===== src/rtl/cache_mem_arbiter_pkg.sv =====
// Shared constants and types for the cache-to-memory arbiter.
// Source ids double as round-robin pointer values and FIFO entries.
package cache_mem_arbiter_pkg;

    localparam int unsigned MEM_ADDR_BITS = 28;

    localparam logic SRC_IC = 1'b0;
    localparam logic SRC_DC = 1'b1;

    typedef enum logic {
        ARB_IDLE  = 1'b0,
        ARB_WDATA = 1'b1
    } arb_state_e;

    function automatic logic other_src(input logic src);
        return ~src;
    endfunction

endpackage


===== src/rtl/arb_id_fifo.sv =====
// In-order FIFO of 1-bit source ids for reads awaiting a memory response.
// Push is ignored when full and pop is ignored when empty.
module arb_id_fifo #(
    parameter int unsigned DEPTH = 4,
    localparam int unsigned PTR_W = $clog2(DEPTH),
    localparam int unsigned CNT_W = PTR_W + 1
) (
    input  logic             clk,
    input  logic             reset,
    input  logic             push,
    input  logic             push_id,
    input  logic             pop,
    output logic             head,
    output logic             full,
    output logic             empty,
    output logic [CNT_W-1:0] count
);

    logic [DEPTH-1:0] ids;
    logic [PTR_W-1:0] wr_ptr;
    logic [PTR_W-1:0] rd_ptr;
    logic             do_push;
    logic             do_pop;

    assign full    = (count == CNT_W'(DEPTH));
    assign empty   = (count == '0);
    assign head    = ids[rd_ptr];
    assign do_push = push & ~full;
    assign do_pop  = pop & ~empty;

    // DEPTH is a power of two, so the pointers wrap by overflowing.
    always_ff @(posedge clk) begin
        if (reset) begin
            wr_ptr <= '0;
            rd_ptr <= '0;
            count  <= '0;
        end else begin
            if (do_push) begin
                ids[wr_ptr] <= push_id;
                wr_ptr      <= wr_ptr + PTR_W'(1);
            end
            if (do_pop) begin
                rd_ptr <= rd_ptr + PTR_W'(1);
            end
            count <= count + CNT_W'(do_push) - CNT_W'(do_pop);
        end
    end

endmodule


===== src/rtl/cache_mem_arbiter.sv =====
// Round-robin arbiter joining the instruction and data caches onto one memory port,
// sequencing write-data beats and steering in-order read responses back to their source.
module cache_mem_arbiter
    import cache_mem_arbiter_pkg::*;
#(
    parameter int unsigned ADDR_BITS       = 28,
    parameter int unsigned DATA_BITS       = 128,
    parameter int unsigned MAX_OUTSTANDING = 4
) (
    input  logic                               clk,
    input  logic                               reset,

    input  logic                               ic_req_valid,
    output logic                               ic_req_ready,
    input  logic [ADDR_BITS-1:0]               ic_req_addr,
    input  logic                               ic_req_rw,
    input  logic                               ic_req_data_valid,
    output logic                               ic_req_data_ready,
    input  logic [DATA_BITS-1:0]               ic_req_data_bits,
    input  logic [DATA_BITS/8-1:0]             ic_req_data_mask,
    output logic                               ic_resp_valid,
    output logic [DATA_BITS-1:0]               ic_resp_data,

    input  logic                               dc_req_valid,
    output logic                               dc_req_ready,
    input  logic [ADDR_BITS-1:0]               dc_req_addr,
    input  logic                               dc_req_rw,
    input  logic                               dc_req_data_valid,
    output logic                               dc_req_data_ready,
    input  logic [DATA_BITS-1:0]               dc_req_data_bits,
    input  logic [DATA_BITS/8-1:0]             dc_req_data_mask,
    output logic                               dc_resp_valid,
    output logic [DATA_BITS-1:0]               dc_resp_data,

    output logic                               mem_req_valid,
    input  logic                               mem_req_ready,
    output logic [ADDR_BITS-1:0]               mem_req_addr,
    output logic                               mem_req_rw,
    output logic                               mem_req_data_valid,
    input  logic                               mem_req_data_ready,
    output logic [DATA_BITS-1:0]               mem_req_data_bits,
    output logic [DATA_BITS/8-1:0]             mem_req_data_mask,
    input  logic                               mem_resp_valid,
    input  logic [DATA_BITS-1:0]               mem_resp_data,

    output logic [$clog2(MAX_OUTSTANDING):0]   outstanding,
    output logic                               err_unexpected_resp
);

    arb_state_e state;
    logic       rr_ptr;
    logic       lock;
    logic       lock_src;
    logic       wr_owner;

    logic       winner;
    logic       win_valid;
    logic       win_rw;
    logic       in_idle;
    logic       in_wdata;
    logic       accept;
    logic       data_done;
    logic       resp_pop;
    logic       fifo_full;
    logic       fifo_empty;
    logic       fifo_head;

    assign in_idle  = ~reset & (state == ARB_IDLE);
    assign in_wdata = ~reset & (state == ARB_WDATA);

    // A stalled grant stays locked so the address the memory saw cannot change under it.
    always_comb begin
        if (lock) begin
            winner = lock_src;
        end else if (ic_req_valid && dc_req_valid) begin
            winner = rr_ptr;
        end else if (dc_req_valid) begin
            winner = SRC_DC;
        end else begin
            winner = SRC_IC;
        end
    end

    assign win_valid    = (winner == SRC_DC) ? dc_req_valid : ic_req_valid;
    assign win_rw       = (winner == SRC_DC) ? dc_req_rw    : ic_req_rw;
    assign mem_req_addr = (winner == SRC_DC) ? dc_req_addr  : ic_req_addr;
    assign mem_req_rw   = win_rw;

    // A read with no response slot is held off; the other cache is not promoted in its place.
    assign mem_req_valid = in_idle & win_valid & ~(~win_rw & fifo_full);
    assign accept        = mem_req_valid & mem_req_ready;
    assign ic_req_ready  = accept & (winner == SRC_IC);
    assign dc_req_ready  = accept & (winner == SRC_DC);

    assign mem_req_data_valid = in_wdata &
                                ((wr_owner == SRC_DC) ? dc_req_data_valid : ic_req_data_valid);
    assign mem_req_data_bits  = (wr_owner == SRC_DC) ? dc_req_data_bits : ic_req_data_bits;
    assign mem_req_data_mask  = (wr_owner == SRC_DC) ? dc_req_data_mask : ic_req_data_mask;
    assign ic_req_data_ready  = in_wdata & (wr_owner == SRC_IC) & mem_req_data_ready;
    assign dc_req_data_ready  = in_wdata & (wr_owner == SRC_DC) & mem_req_data_ready;
    assign data_done          = mem_req_data_valid & mem_req_data_ready;

    assign resp_pop      = ~reset & mem_resp_valid & ~fifo_empty;
    assign ic_resp_valid = resp_pop & (fifo_head == SRC_IC);
    assign dc_resp_valid = resp_pop & (fifo_head == SRC_DC);
    assign ic_resp_data  = mem_resp_data;
    assign dc_resp_data  = mem_resp_data;

    always_ff @(posedge clk) begin
        if (reset) begin
            state               <= ARB_IDLE;
            rr_ptr              <= SRC_DC;
            lock                <= 1'b0;
            lock_src            <= SRC_DC;
            wr_owner            <= SRC_DC;
            err_unexpected_resp <= 1'b0;
        end else begin
            unique case (state)
                ARB_IDLE: begin
                    lock     <= mem_req_valid & ~mem_req_ready;
                    lock_src <= winner;
                    if (accept) begin
                        rr_ptr <= other_src(winner);
                        if (win_rw) begin
                            wr_owner <= winner;
                            state    <= ARB_WDATA;
                        end
                    end
                end
                ARB_WDATA: begin
                    lock <= 1'b0;
                    if (data_done) begin
                        state <= ARB_IDLE;
                    end
                end
                default: state <= ARB_IDLE;
            endcase
            if (mem_resp_valid && fifo_empty) begin
                err_unexpected_resp <= 1'b1;
            end
        end
    end

    arb_id_fifo #(
        .DEPTH (MAX_OUTSTANDING)
    ) u_id_fifo (
        .clk     (clk),
        .reset   (reset),
        .push    (accept & ~win_rw),
        .push_id (winner),
        .pop     (resp_pop),
        .head    (fifo_head),
        .full    (fifo_full),
        .empty   (fifo_empty),
        .count   (outstanding)
    );

endmodule


===== config.mk =====
export PLATFORM = asap7
export DESIGN_NAME = cache_mem_arbiter
export DESIGN_NICKNAME = d
export VERILOG_FILES = /design/src/rtl/cache_mem_arbiter_pkg.sv /design/src/rtl/arb_id_fifo.sv /design/src/rtl/cache_mem_arbiter.sv
export SDC_FILE = /design/constraint.sdc
export NUM_CORES = 1
export LEC_CHECK = 0
export BUFFER_PORTS_ARGS = -buffer_cell BUFx2_ASAP7_75t_R
export CAP_MARGIN = 20
export CORE_AREA = 1.5 1.5 30.2 30.4
export CORNER = TC
export CTS_CLUSTER_DIAMETER = 15
export CTS_CLUSTER_SIZE = 40
export DETAILED_ROUTE_END_ITERATION = 8
export DIE_AREA = 0 0 31.7 31.9
export GPL_ROUTABILITY_DRIVEN = 0
export HOLD_SLACK_MARGIN = 8.0
export PLACE_DENSITY = 0.35
export SETUP_SLACK_MARGIN = 20.0
export SYNTH_ARGS = -nofsm -noshare
export SYNTH_HDL_FRONTEND = slang
export SYNTH_SLANG_ARGS = --single-unit

===== constraint.sdc =====
# times in ps, capacitances in fF
create_clock -name clk -period 330 [get_ports clk]
set_clock_uncertainty 20 [all_clocks]
set_input_delay 16.5 -clock clk [delete_from_list [all_inputs] [get_ports clk]]
set_output_delay 16.5 -clock clk [all_outputs]
set_load 2 [all_outputs]

==> results.tsv, run 1 <==
stage	metric	value	unit
status	status	complete, no violations	
logic_synthesis	syn_area	67.4	sq um
sta	tightest_slew	75.1	ps
sta	slew_headroom	76.5	%
floorplan	ioPinCount	924	
worst_setup_path	worstSetupPathType	flop to primary output	
sta	hold_viol	0	
clock_network	path_clk_slew	15	ps
global_route	grt_pass1_wl	6750	microns
floorplan	fp-row-count	106	
cells_and_area	final_nets	1550	
power_and_ir_drop	comb_power_share	73.5	%
logic_synthesis	ys_seq_area_share	7.35	%
sta	setup_tns	0	ps
clock_network	clockBufferDepth	2	
sta	rsz0062_at_grt	true	
flow_run	drv_cap	0	
logic_synthesis	syn_area_per_cell	0.0877	sq um
sta	min_period	321	ps
detailed_routing	drt_wl_total	5600	microns
worst_setup_path	crit_family	buffers and inverters	
global_route	first_global_vias	7676	
power_and_ir_drop	seq_power_share	12.4	%
power_and_ir_drop	p_leak	108	nW
placement	placed_cell_area	94.0	sq um
detailed_routing	viasPerCell	6.02	
clock_network	h-tree-depth	1	
detailed_routing	dr_wl_m3	1810	microns
logic_synthesis	synth_warnings	1	
detailed_routing	drt-pass1-iter-count	4	
global_route	overflow	0	
worst_setup_path	crit_fanout	39	
clock_network	clock_sinks	17	
clock_network	cts-buffers-inserted	3	
logic_synthesis	ys_types	30	
detailed_routing	vias	8018	
logic_synthesis	syn_nets	1252	
worst_setup_path	path_buf_inv	3	
hold_path	min_path_type	input pin to flop	
cells_and_area	final_area	104	sq um
power_and_ir_drop	p_switching	0.229	mW
worst_setup_path	crit_slowest_cell	DFFHQNx3	
logic_synthesis	ys_ff_latch	17	
floorplan	die_x	31.7	microns
cells_and_area	n_antenna_cell	0	
logic_synthesis	yosysTopAreaCell	BUFx2	
worst_setup_path	start_kind	flop	
detailed_routing	m4_length	1240	microns
detailed_routing	routedWlPerCell	4.21	microns
logic_synthesis	synth_top_cell_area_share	32.2	%
floorplan	start_util	8.22	%
worst_setup_path	slowest_delay	72	ps
worst_setup_path	path_cells	BUFx12f -> BUFx4f -> AND2x2 -> AO21x1 -> BUFx2	
detailed_routing	drcViolationCount	0	
placement	dp_hpwl	4980	microns
power_and_ir_drop	max-vdd-ir-drop	0.00159	V
logic_synthesis	synthTopCellsByArea	BUFx2, AND2x2, AO21x1	
cells_and_area	drive_gt1_share	75.8	%
worst_setup_path	critPathRequiredTime	294	ps
floorplan	die_h	31.9	microns
sta	slew_violations	0	
floorplan	dieArea	1010	sq um
floorplan	coreArea	821	sq um
global_route	grt_usage	5.99	%
power_and_ir_drop	finalPower	0.606	mW
placement	place.port_buffers	539	
power_and_ir_drop	clkPwrFrac	14.1	%
detailed_routing	drtIter0Drc	95	
power_and_ir_drop	swShare	37.7	%
worst_setup_path	endpoint_kind	primary output	
detailed_routing	antenna_left	0	
detailed_routing	wl_m2	1600	microns
cells_and_area	syn_to_final_growth	54.1	%
power_and_ir_drop	power.density	5840	nW/um^2
clock_network	ctsRootBufferMaster	BUFx8	
worst_setup_path	critical_path_arrival	285	ps
sta	fmax	3110	MHz
logic_synthesis	syn_inst	769	
sta	setup_viol	0	
clock_network	clk_latency	45	ps
power_and_ir_drop	intPower	0.377	mW
global_route	grt_max_degree	52	
cells_and_area	fin_util	12.7	%
clock_network	tritoncts	done	
sta	fin_crit_sh	97.4	%
state kept, by name, summed over array words and instances, names as in the netlist, 2 cells and up:
name	flops
u_id_fifo.rd_ptr	2
u_id_fifo.count	3
u_id_fifo.wr_ptr	2
u_id_fifo.ids	4
area by class of cell:
class,instances,area [sq um]
Inverter,16,0.860
Timing Repair inverter,1,0.0875
Fill cell,3412,717
Clock buffer,4,0.962
Sequential cell,17,4.99
Timing Repair Buffer,593,47.5
Tap cell,266,7.76
Multi-Input combinational cell,435,41.7
metrics by stage:
stage	cells	hold slack (ps)	worst slack, ps
finish	1332	9.64	8.59
global route	1332	11.1	-0.399
CTS	1310	11.5	9.66
detailed placement	1289	13.1	3.97
global placement	1289	13.1	3.85
floorplan	769	9.14	13.4
path summary, 6_finish.rpt:
path	startpoint	endpoint	slack (ps)	depth (start not counted)
setup / recovery	wr_owner$_SDFFE_PP1P_	mem_req_data_bits[52]	9	5
hold / removal	mem_req_data_ready	state$_SDFF_PP0_	10	4
setup reg to reg	lock$_SDFF_PP0_	u_id_fifo.wr_ptr[0]$_SDFFE_PP0P_	10	8
hold reg to reg	u_id_fifo.ids[1]$_DFFE_PP_	u_id_fifo.ids[1]$_DFFE_PP_	49	2
layer usage:
layer	vias up	global-route usage, %	part of all wire [%]
M1	2829	-	-
M2	3663	9.48	29
M3	799	8.80	32
M4	505	6.78	22
M5	206	4.31	14
M6	16	1.87	2.9
M7	-	0	0.018
cells in the mapped netlist:
cell,n
BUFx2,298
AND2x2,184
AO21x1,181
DFFHQNx1,17
INVx1,15
AND3x1,11
OAI21x1,9
OR3x1,9
NAND2x1,8
OA21x2,7
NOR2x1,4
AOI21x1,3
OA211x2,3
BUFx6f,2
OA31x2,2
XOR2x2,2
AND2x4,1
AO21x2,1
AOI211x1,1
AOI221x1,1
BUFx3,1
INVx2,1
NAND2x2,1
NOR3x1,1
OA22x2,1
OAI22x1,1
OR2x2,1
OR4x1,1
OR5x1,1
XNOR2x2,1
placed cells by master (no fill, tap or decap), drive strengths merged, types with 7 or more instances in the layout:
cell	n
OR3	9
DFFHQN	17
OAI21	9
AND3	11
INV	17
NAND2	9
AND2	185
AO21	182
BUF	597
OA21	7
tightest hold or removal path, cell delays in order:
cell,delay (ps)
BUFx2,20
AOI21x1,15
AO21x1,18
AND2x2,18
logic make-up after synthesis:
family | Yosys count | synth area share, %
AOI/OAI and AO/OA | 210 | 28.9
xor gates and xnor gates | 3 | 0.714
DFF | 17 | 7.35
buffers and inverters | 317 | 33.8
and+or+nand+nor | 222 | 29.2
power groups by stage:
stage                     Sequential (mW)  Combinational [mW]  Clock (mW)
after floorplan                    0.0754               0.278           0
after global placement             0.0785               0.399           0
after detailed placement           0.0784               0.397           0
after CTS                          0.0751               0.421      0.0871
after global routing               0.0754               0.472      0.0890
final                              0.0750               0.446      0.0857
repair_timing:
item	4_1_cts	5_1_grt
setup buffers	9	13
resized for setup	55	71
cloned	1	9
endpoints found under the hold margin	12	0
pin swaps	21	6
setup endpoints to repair	179	182
hold buffers	7	0
Note: power is estimated with default switching activity, not from simulation.
==> run 2, diff against run 1 <==
Settings changed: CORE_AREA 1.5 1.5 30.2 30.4 to 1.5 1.5 29.9 30.1, DIE_AREA 0 0 31.7 31.9 to 0 0 31.4 31.6, MAX_ROUTING_LAYER set to M5, PLACE_DENSITY 0.35 to 0.34.
Clock period 330 ps to 410 ps, I/O delays scaled along.
==> run 2 against run 1 <==
Critical path depth decreased by 1. Clock power decreased by 48%. Via count decreased by 4.3%. Sequential share of layout area increased by 0.45 points. Worst hold slack improved by 1.1 ps. Combinational power decreased by 32%. Non-clock buffer count decreased by 34. Global-route usage decreased by 0.086 points. Critical path type unchanged. Utilization decreased by 0.84 points. Largest cell class unchanged. Cell count decreased by 2.9%.
==> results.tsv, run 2 (same netlist as run 1, synthesis figures left out) <==
stage	metric	value	unit
status	status	complete, no violations	
cells_and_area	regMostFlops	u_id_fifo.ids	
sta	slew_violations	0	
clock_network	path_clk_slew	15	ps
floorplan	start_util	8.39	%
detailed_routing	m4_length	1010	microns
sta	finalWorstSetupSlack	37.7	ps
sta	min_period	372	ps
clock_network	ctsRootBufferMaster	BUFx8	
placement	place.port_buffers	539	
power_and_ir_drop	max-vdd-ir-drop	0.00162	V
cells_and_area	syn_to_final_growth	40.9	%
clock_network	clock_sinks	17	
placement	dp_hpwl	3670	microns
worst_setup_path	endpoint_kind	primary output	
clock_network	clockBufferDepth	2	
power_and_ir_drop	seq_power_share	15.1	%
detailed_routing	routedWlPerCell	3.17	microns
power_and_ir_drop	swShare	38.8	%
global_route	first_global_vias	7345	
sta	rsz0062_at_grt	false	
cells_and_area	final_cell_mix	BUFx2, AND2x2, AO21x1	
sta	setup_tns	0	ps
floorplan	die_x	31.4	microns
floorplan	dieArea	992	sq um
power_and_ir_drop	clkPwrFrac	10.9	%
floorplan	fp-row-count	105	
clock_network	cts-buffers-inserted	3	
flow_run	drv_cap	0	
detailed_routing	antenna_left	0	
power_and_ir_drop	finalPower	0.409	mW
placement	dp_slack	60.9	ps
clock_network	tritoncts	done	
power_and_ir_drop	p_switching	0.158	mW
power_and_ir_drop	p_leak	89.7	nW
sta	setup_viol	0	
cells_and_area	n_antenna_cell	0	
power_and_ir_drop	comb_power_share	74.0	%
cells_and_area	fin_cells	1294	
sta	hold_viol	0	
detailed_routing	drcViolationCount	0	
cells_and_area	fillerInstances	3256	
worst_setup_path	crit_fanout	72	
global_route	grt_max_degree	73	
clock_network	h-tree-depth	1	
detailed_routing	vias	7671	
detailed_routing	drt_wl_total	4100	microns
detailed_routing	viasPerCell	5.93	
cells_and_area	drive_gt1_share	74.7	%
power_and_ir_drop	power.density	4300	nW/um^2
power_and_ir_drop	intPower	0.250	mW
floorplan	coreArea	804	sq um
clock_network	clk_latency	44	ps
sta	fmax	2690	MHz
cells_and_area	final_nets	1515	
floorplan	die_h	31.6	microns
hold_path	min_path_type	input pin to flop	
cells_and_area	layout_commonest_cell	BUFx2	
detailed_routing	dr_wl_m3	1320	microns
clock_network	cts_setup_buffers	0	
cells_and_area	largest_register_ffs	4	
worst_setup_path	critPathRequiredTime	370	ps
global_route	overflow	0	
global_route	grt_usage	5.91	%
worst_setup_path	worstSetupPathType	flop to primary output	
worst_setup_path	start_kind	flop	
detailed_routing	wl_m2	1330	microns
sta	fin_crit_sh	90.8	%
sta	tightest_slew	175	ps
placement	dp.cells	1282	
global_route	grt_pass1_wl	5310	microns
cells_and_area	top_regs	u_id_fifo.ids: 4 flops, u_id_fifo.count: 3 flops	
floorplan	ioPinCount	924	
detailed_routing	drt-pass1-iter-count	4	
worst_setup_path	critical_path_arrival	332	ps
sta	slew_headroom	45.3	%
detailed_routing	drtIter0Drc	118	
-- run 2: changes by cell type in the layout (fill, tap and decap cells not counted), sizes merged --
cell / change
BUF: -34
INV: -1
-- run 2: what timing repair did --
action / 4_1_cts / 5_1_grt
endpoints found under the setup margin: 0 / 0
hold endpoints to repair: 7 / 0
hold buffers: 8 / 0
resized for setup: 0 / 0
-- run 2: final timing paths --
check	start	end	slack [ps]	cells after the start
setup / recovery	wr_owner$_SDFFE_PP1P_	mem_req_data_bits[93]	38	4
hold / removal	mem_req_data_ready	state$_SDFF_PP0_	11	4
setup reg to reg	lock$_SDFF_PP0_	wr_owner$_SDFFE_PP1P_	68	8
hold reg to reg	u_id_fifo.ids[1]$_DFFE_PP_	u_id_fifo.ids[1]$_DFFE_PP_	48	2
-- run 2: final cells by class --
type / instances / area, sq um / share of cell area (%)
repair buffers: 559 / 41.3 / 43.5
multi-input cells: 435 / 39.6 / 41.7
well taps: 263 / 7.67 / 8.07
flip-flops and latches: 17 / 4.99 / 5.25
inverters: 16 / 0.758 / 0.798
clock buffers: 4 / 0.598 / 0.629
-- run 2: metrics by stage --
stage	util [%]	area [sq um]	hold slack (ps)
global placement	11.7	93.8	21.1
detailed placement	11.7	93.8	21.1
CTS	11.8	95.0	12.7
global route	11.8	95.0	13.3
finish	11.8	95.0	10.7
floorplan	-	67.4	13.1
-- run 2: worst max-delay path: stages (launching register included) --
cell and delay, ps:
DFFHQNx3 93, BUFx6f 36, AND2x2 53, AO21x1 28, BUFx2 26
-- run 2: routing by layer --
| layer | global-route usage [%] | up-vias | part of all wire, % |
|---|---|---|---|
| M7 | - | - | 0 |
| M6 | - | 0 | 0 |
| M5 | 2.29 | 0 | 11 |
| M4 | 5.86 | 618 | 25 |
| M3 | 6.69 | 815 | 32 |
| M2 | 8.17 | 3479 | 32 |
| M1 | - | 2759 | - |
-- run 2: power by group through the flow --
stage | logic (mW) | clock network, mW | registers, mW
after global placement | 0.307 | 0 | 0.0634
after floorplan | 0.224 | 0 | 0.0607
after CTS | 0.307 | 0.0457 | 0.0620
after global routing | 0.318 | 0.0472 | 0.0623
after detailed placement | 0.305 | 0 | 0.0636
final | 0.302 | 0.0446 | 0.0618
==> run 3, diff against run 2 <==
Settings changed: RECOVER_POWER set to 100.
==> run 3 against run 2 <==
Power fell by 0.23%. Die area did not move. Critical path depth did not move. Cell area fell by 0.18%. Largest power group unchanged. Highest routed layer unchanged.
==> results.tsv, run 3 (same netlist as run 1, synthesis figures left out) <==
stage	metric	value	unit
power_and_ir_drop	finalPower	0.408	mW
detailed_routing	drcViolationCount	0	
sta	slew_violations	0	
floorplan	die_h	31.6	microns
worst_setup_path	rrSetupSlack	68	ps
cells_and_area	regMostFlops	u_id_fifo.ids	
clock_network	cts_setup_buffers	0	
worst_setup_path	start_kind	flop	
sta	holdWs	10.7	ps
cells_and_area	final_nets	1515	
sta	rsz0062_at_grt	false	
sta	setup_viol	0	
cells_and_area	n_antenna_cell	0	
detailed_routing	drt-pass1-iter-count	4	
detailed_routing	viasPerCell	5.93	
clock_network	cts_hold_buf	8	
worst_setup_path	reg2reg_from	lock$_SDFF_PP0_	
cells_and_area	drive_gt1_share	74.6	%
flow_run	drv_cap	0	
detailed_routing	wl_m2	1330	microns
placement	dp_hpwl	3670	microns
power_and_ir_drop	max-vdd-ir-drop	0.00162	V
clock_network	cts-buffers-inserted	3	
cells_and_area	syn_to_final_growth	40.6	%
worst_setup_path	critPathRequiredTime	370	ps
sta	hold_viol	0	
worst_setup_path	worstSetupPathType	flop to primary output	
global_route	grt_usage	5.91	%
detailed_routing	m4_length	1010	microns
clock_network	cts_resized	0	
detailed_routing	drt_wl_total	4100	microns
sta	fmax	2690	MHz
worst_setup_path	crit_end	mem_req_data_bits[93]	
worst_setup_path	critical_path_arrival	332	ps
cells_and_area	top_regs	u_id_fifo.ids: 4 flops, u_id_fifo.count: 3 flops	
detailed_routing	dr_wl_m3	1330	microns
worst_setup_path	reg2reg_depth	8	
sta	finalWorstSetupSlack	37.7	ps
global_route	first_global_vias	7345	
clock_network	clk_latency	44	ps
worst_setup_path	critPathLaunch	wr_owner$_SDFFE_PP1P_	
status	status	complete, no violations	
sta	min_period	372	ps
worst_setup_path	reg2reg_to	wr_owner$_SDFFE_PP1P_	
floorplan	coreArea	804	sq um
cells_and_area	largest_register_ffs	4	
placement	place.port_buffers	539	
floorplan	die_x	31.4	microns
sta	fin_crit_sh	90.8	%
clock_network	h-tree-depth	1	
power_and_ir_drop	power.density	4300	nW/um^2
detailed_routing	antenna_left	0	
floorplan	dieArea	992	sq um
power_and_ir_drop	p_leak	89.1	nW
detailed_routing	top_layer	M5	
clock_network	clock_sinks	17	
placement	dp_slack	60.9	ps
detailed_routing	vias	7671	
hold_path	min_path_type	input pin to flop	
worst_setup_path	endpoint_kind	primary output	
clock_network	ctsRootBufferMaster	BUFx8	
sta	tightest_slew	175	ps
global_route	grt_pass1_wl	5310	microns
detailed_routing	drtIter0Drc	118	
floorplan	start_util	8.39	%
cells_and_area	layout_commonest_cell	BUFx2	
floorplan	fp-row-count	105	
clock_network	tritoncts	done	
sta	slew_headroom	45.3	%
cells_and_area	final_cell_mix	BUFx2, AND2x2, AO21x1	
clock_network	path_clk_slew	15	ps
global_route	overflow	0	
detailed_routing	routedWlPerCell	3.17	microns
sta	setup_tns	0	ps
worst_setup_path	crit_fanout	72	
floorplan	ioPinCount	924	
hold_path	holdPathStages	4	
global_route	grt_max_degree	73	
clock_network	clockBufferDepth	2	
[run 3: changes by cell type in the layout (fill, tap and decap cells not counted)]
cell and change:
BUFx3 -1, BUFx6f -2, AO21x1 +1, AO21x2 -1, BUFx2 +3
[run 3: per-stage QoR]
step	instances	instance area, sq um	utilization, %
2_1_floorplan	769	67.4	-
3_3_place_gp	1282	93.8	11.7
3_5_place_dp	1282	93.8	11.7
4_1_cts	1294	95.0	11.8
5_1_grt	1294	94.8	11.8
6_report	1294	94.8	11.8
[run 3: worst max-delay path, stage by stage (launching register included)]
cell,delay [ps]
DFFHQNx3,93
BUFx6f,36
AND2x2,53
AO21x1,28
BUFx2,26
[run 3: final cells by class]
cell class	instances	area, sq um
well taps	263	7.67
multi-input cells	435	39.6
clock buffers	4	0.598
flip-flops and latches	17	4.99
inverters	16	0.758
fillers	3258	709
repair buffers	559	41.2
[run 3: how the worst min path moves through the flow]
stage | start | to | slack (ps)
floorplan | mem_req_ready | lock$_SDFF_PP0_ | 13
global placement | mem_resp_data[1] | dc_resp_data[1] | 21
detailed placement | mem_resp_data[1] | dc_resp_data[1] | 21
CTS | mem_req_data_ready | state$_SDFF_PP0_ | 13
global route | mem_req_data_ready | state$_SDFF_PP0_ | 13
finish | mem_req_data_ready | state$_SDFF_PP0_ | 11
[run 3: power by group]
part	switching (mW)	leakage, nW	total [mW]	internal, mW
Combinational	0.135	84.5	0.301	0.166
Sequential	0.00567	3.85	0.0618	0.0561
Clock	0.0173	0.784	0.0446	0.0273
Total	0.158	89.1	0.408	0.249
[run 3: metal layers]
layer	track usage, %	vias to the layer above
M6	-	0
M5	2.29	0
M1	-	2759
M2	8.17	3479
M4	5.86	618
M7	-	-
M3	6.69	815
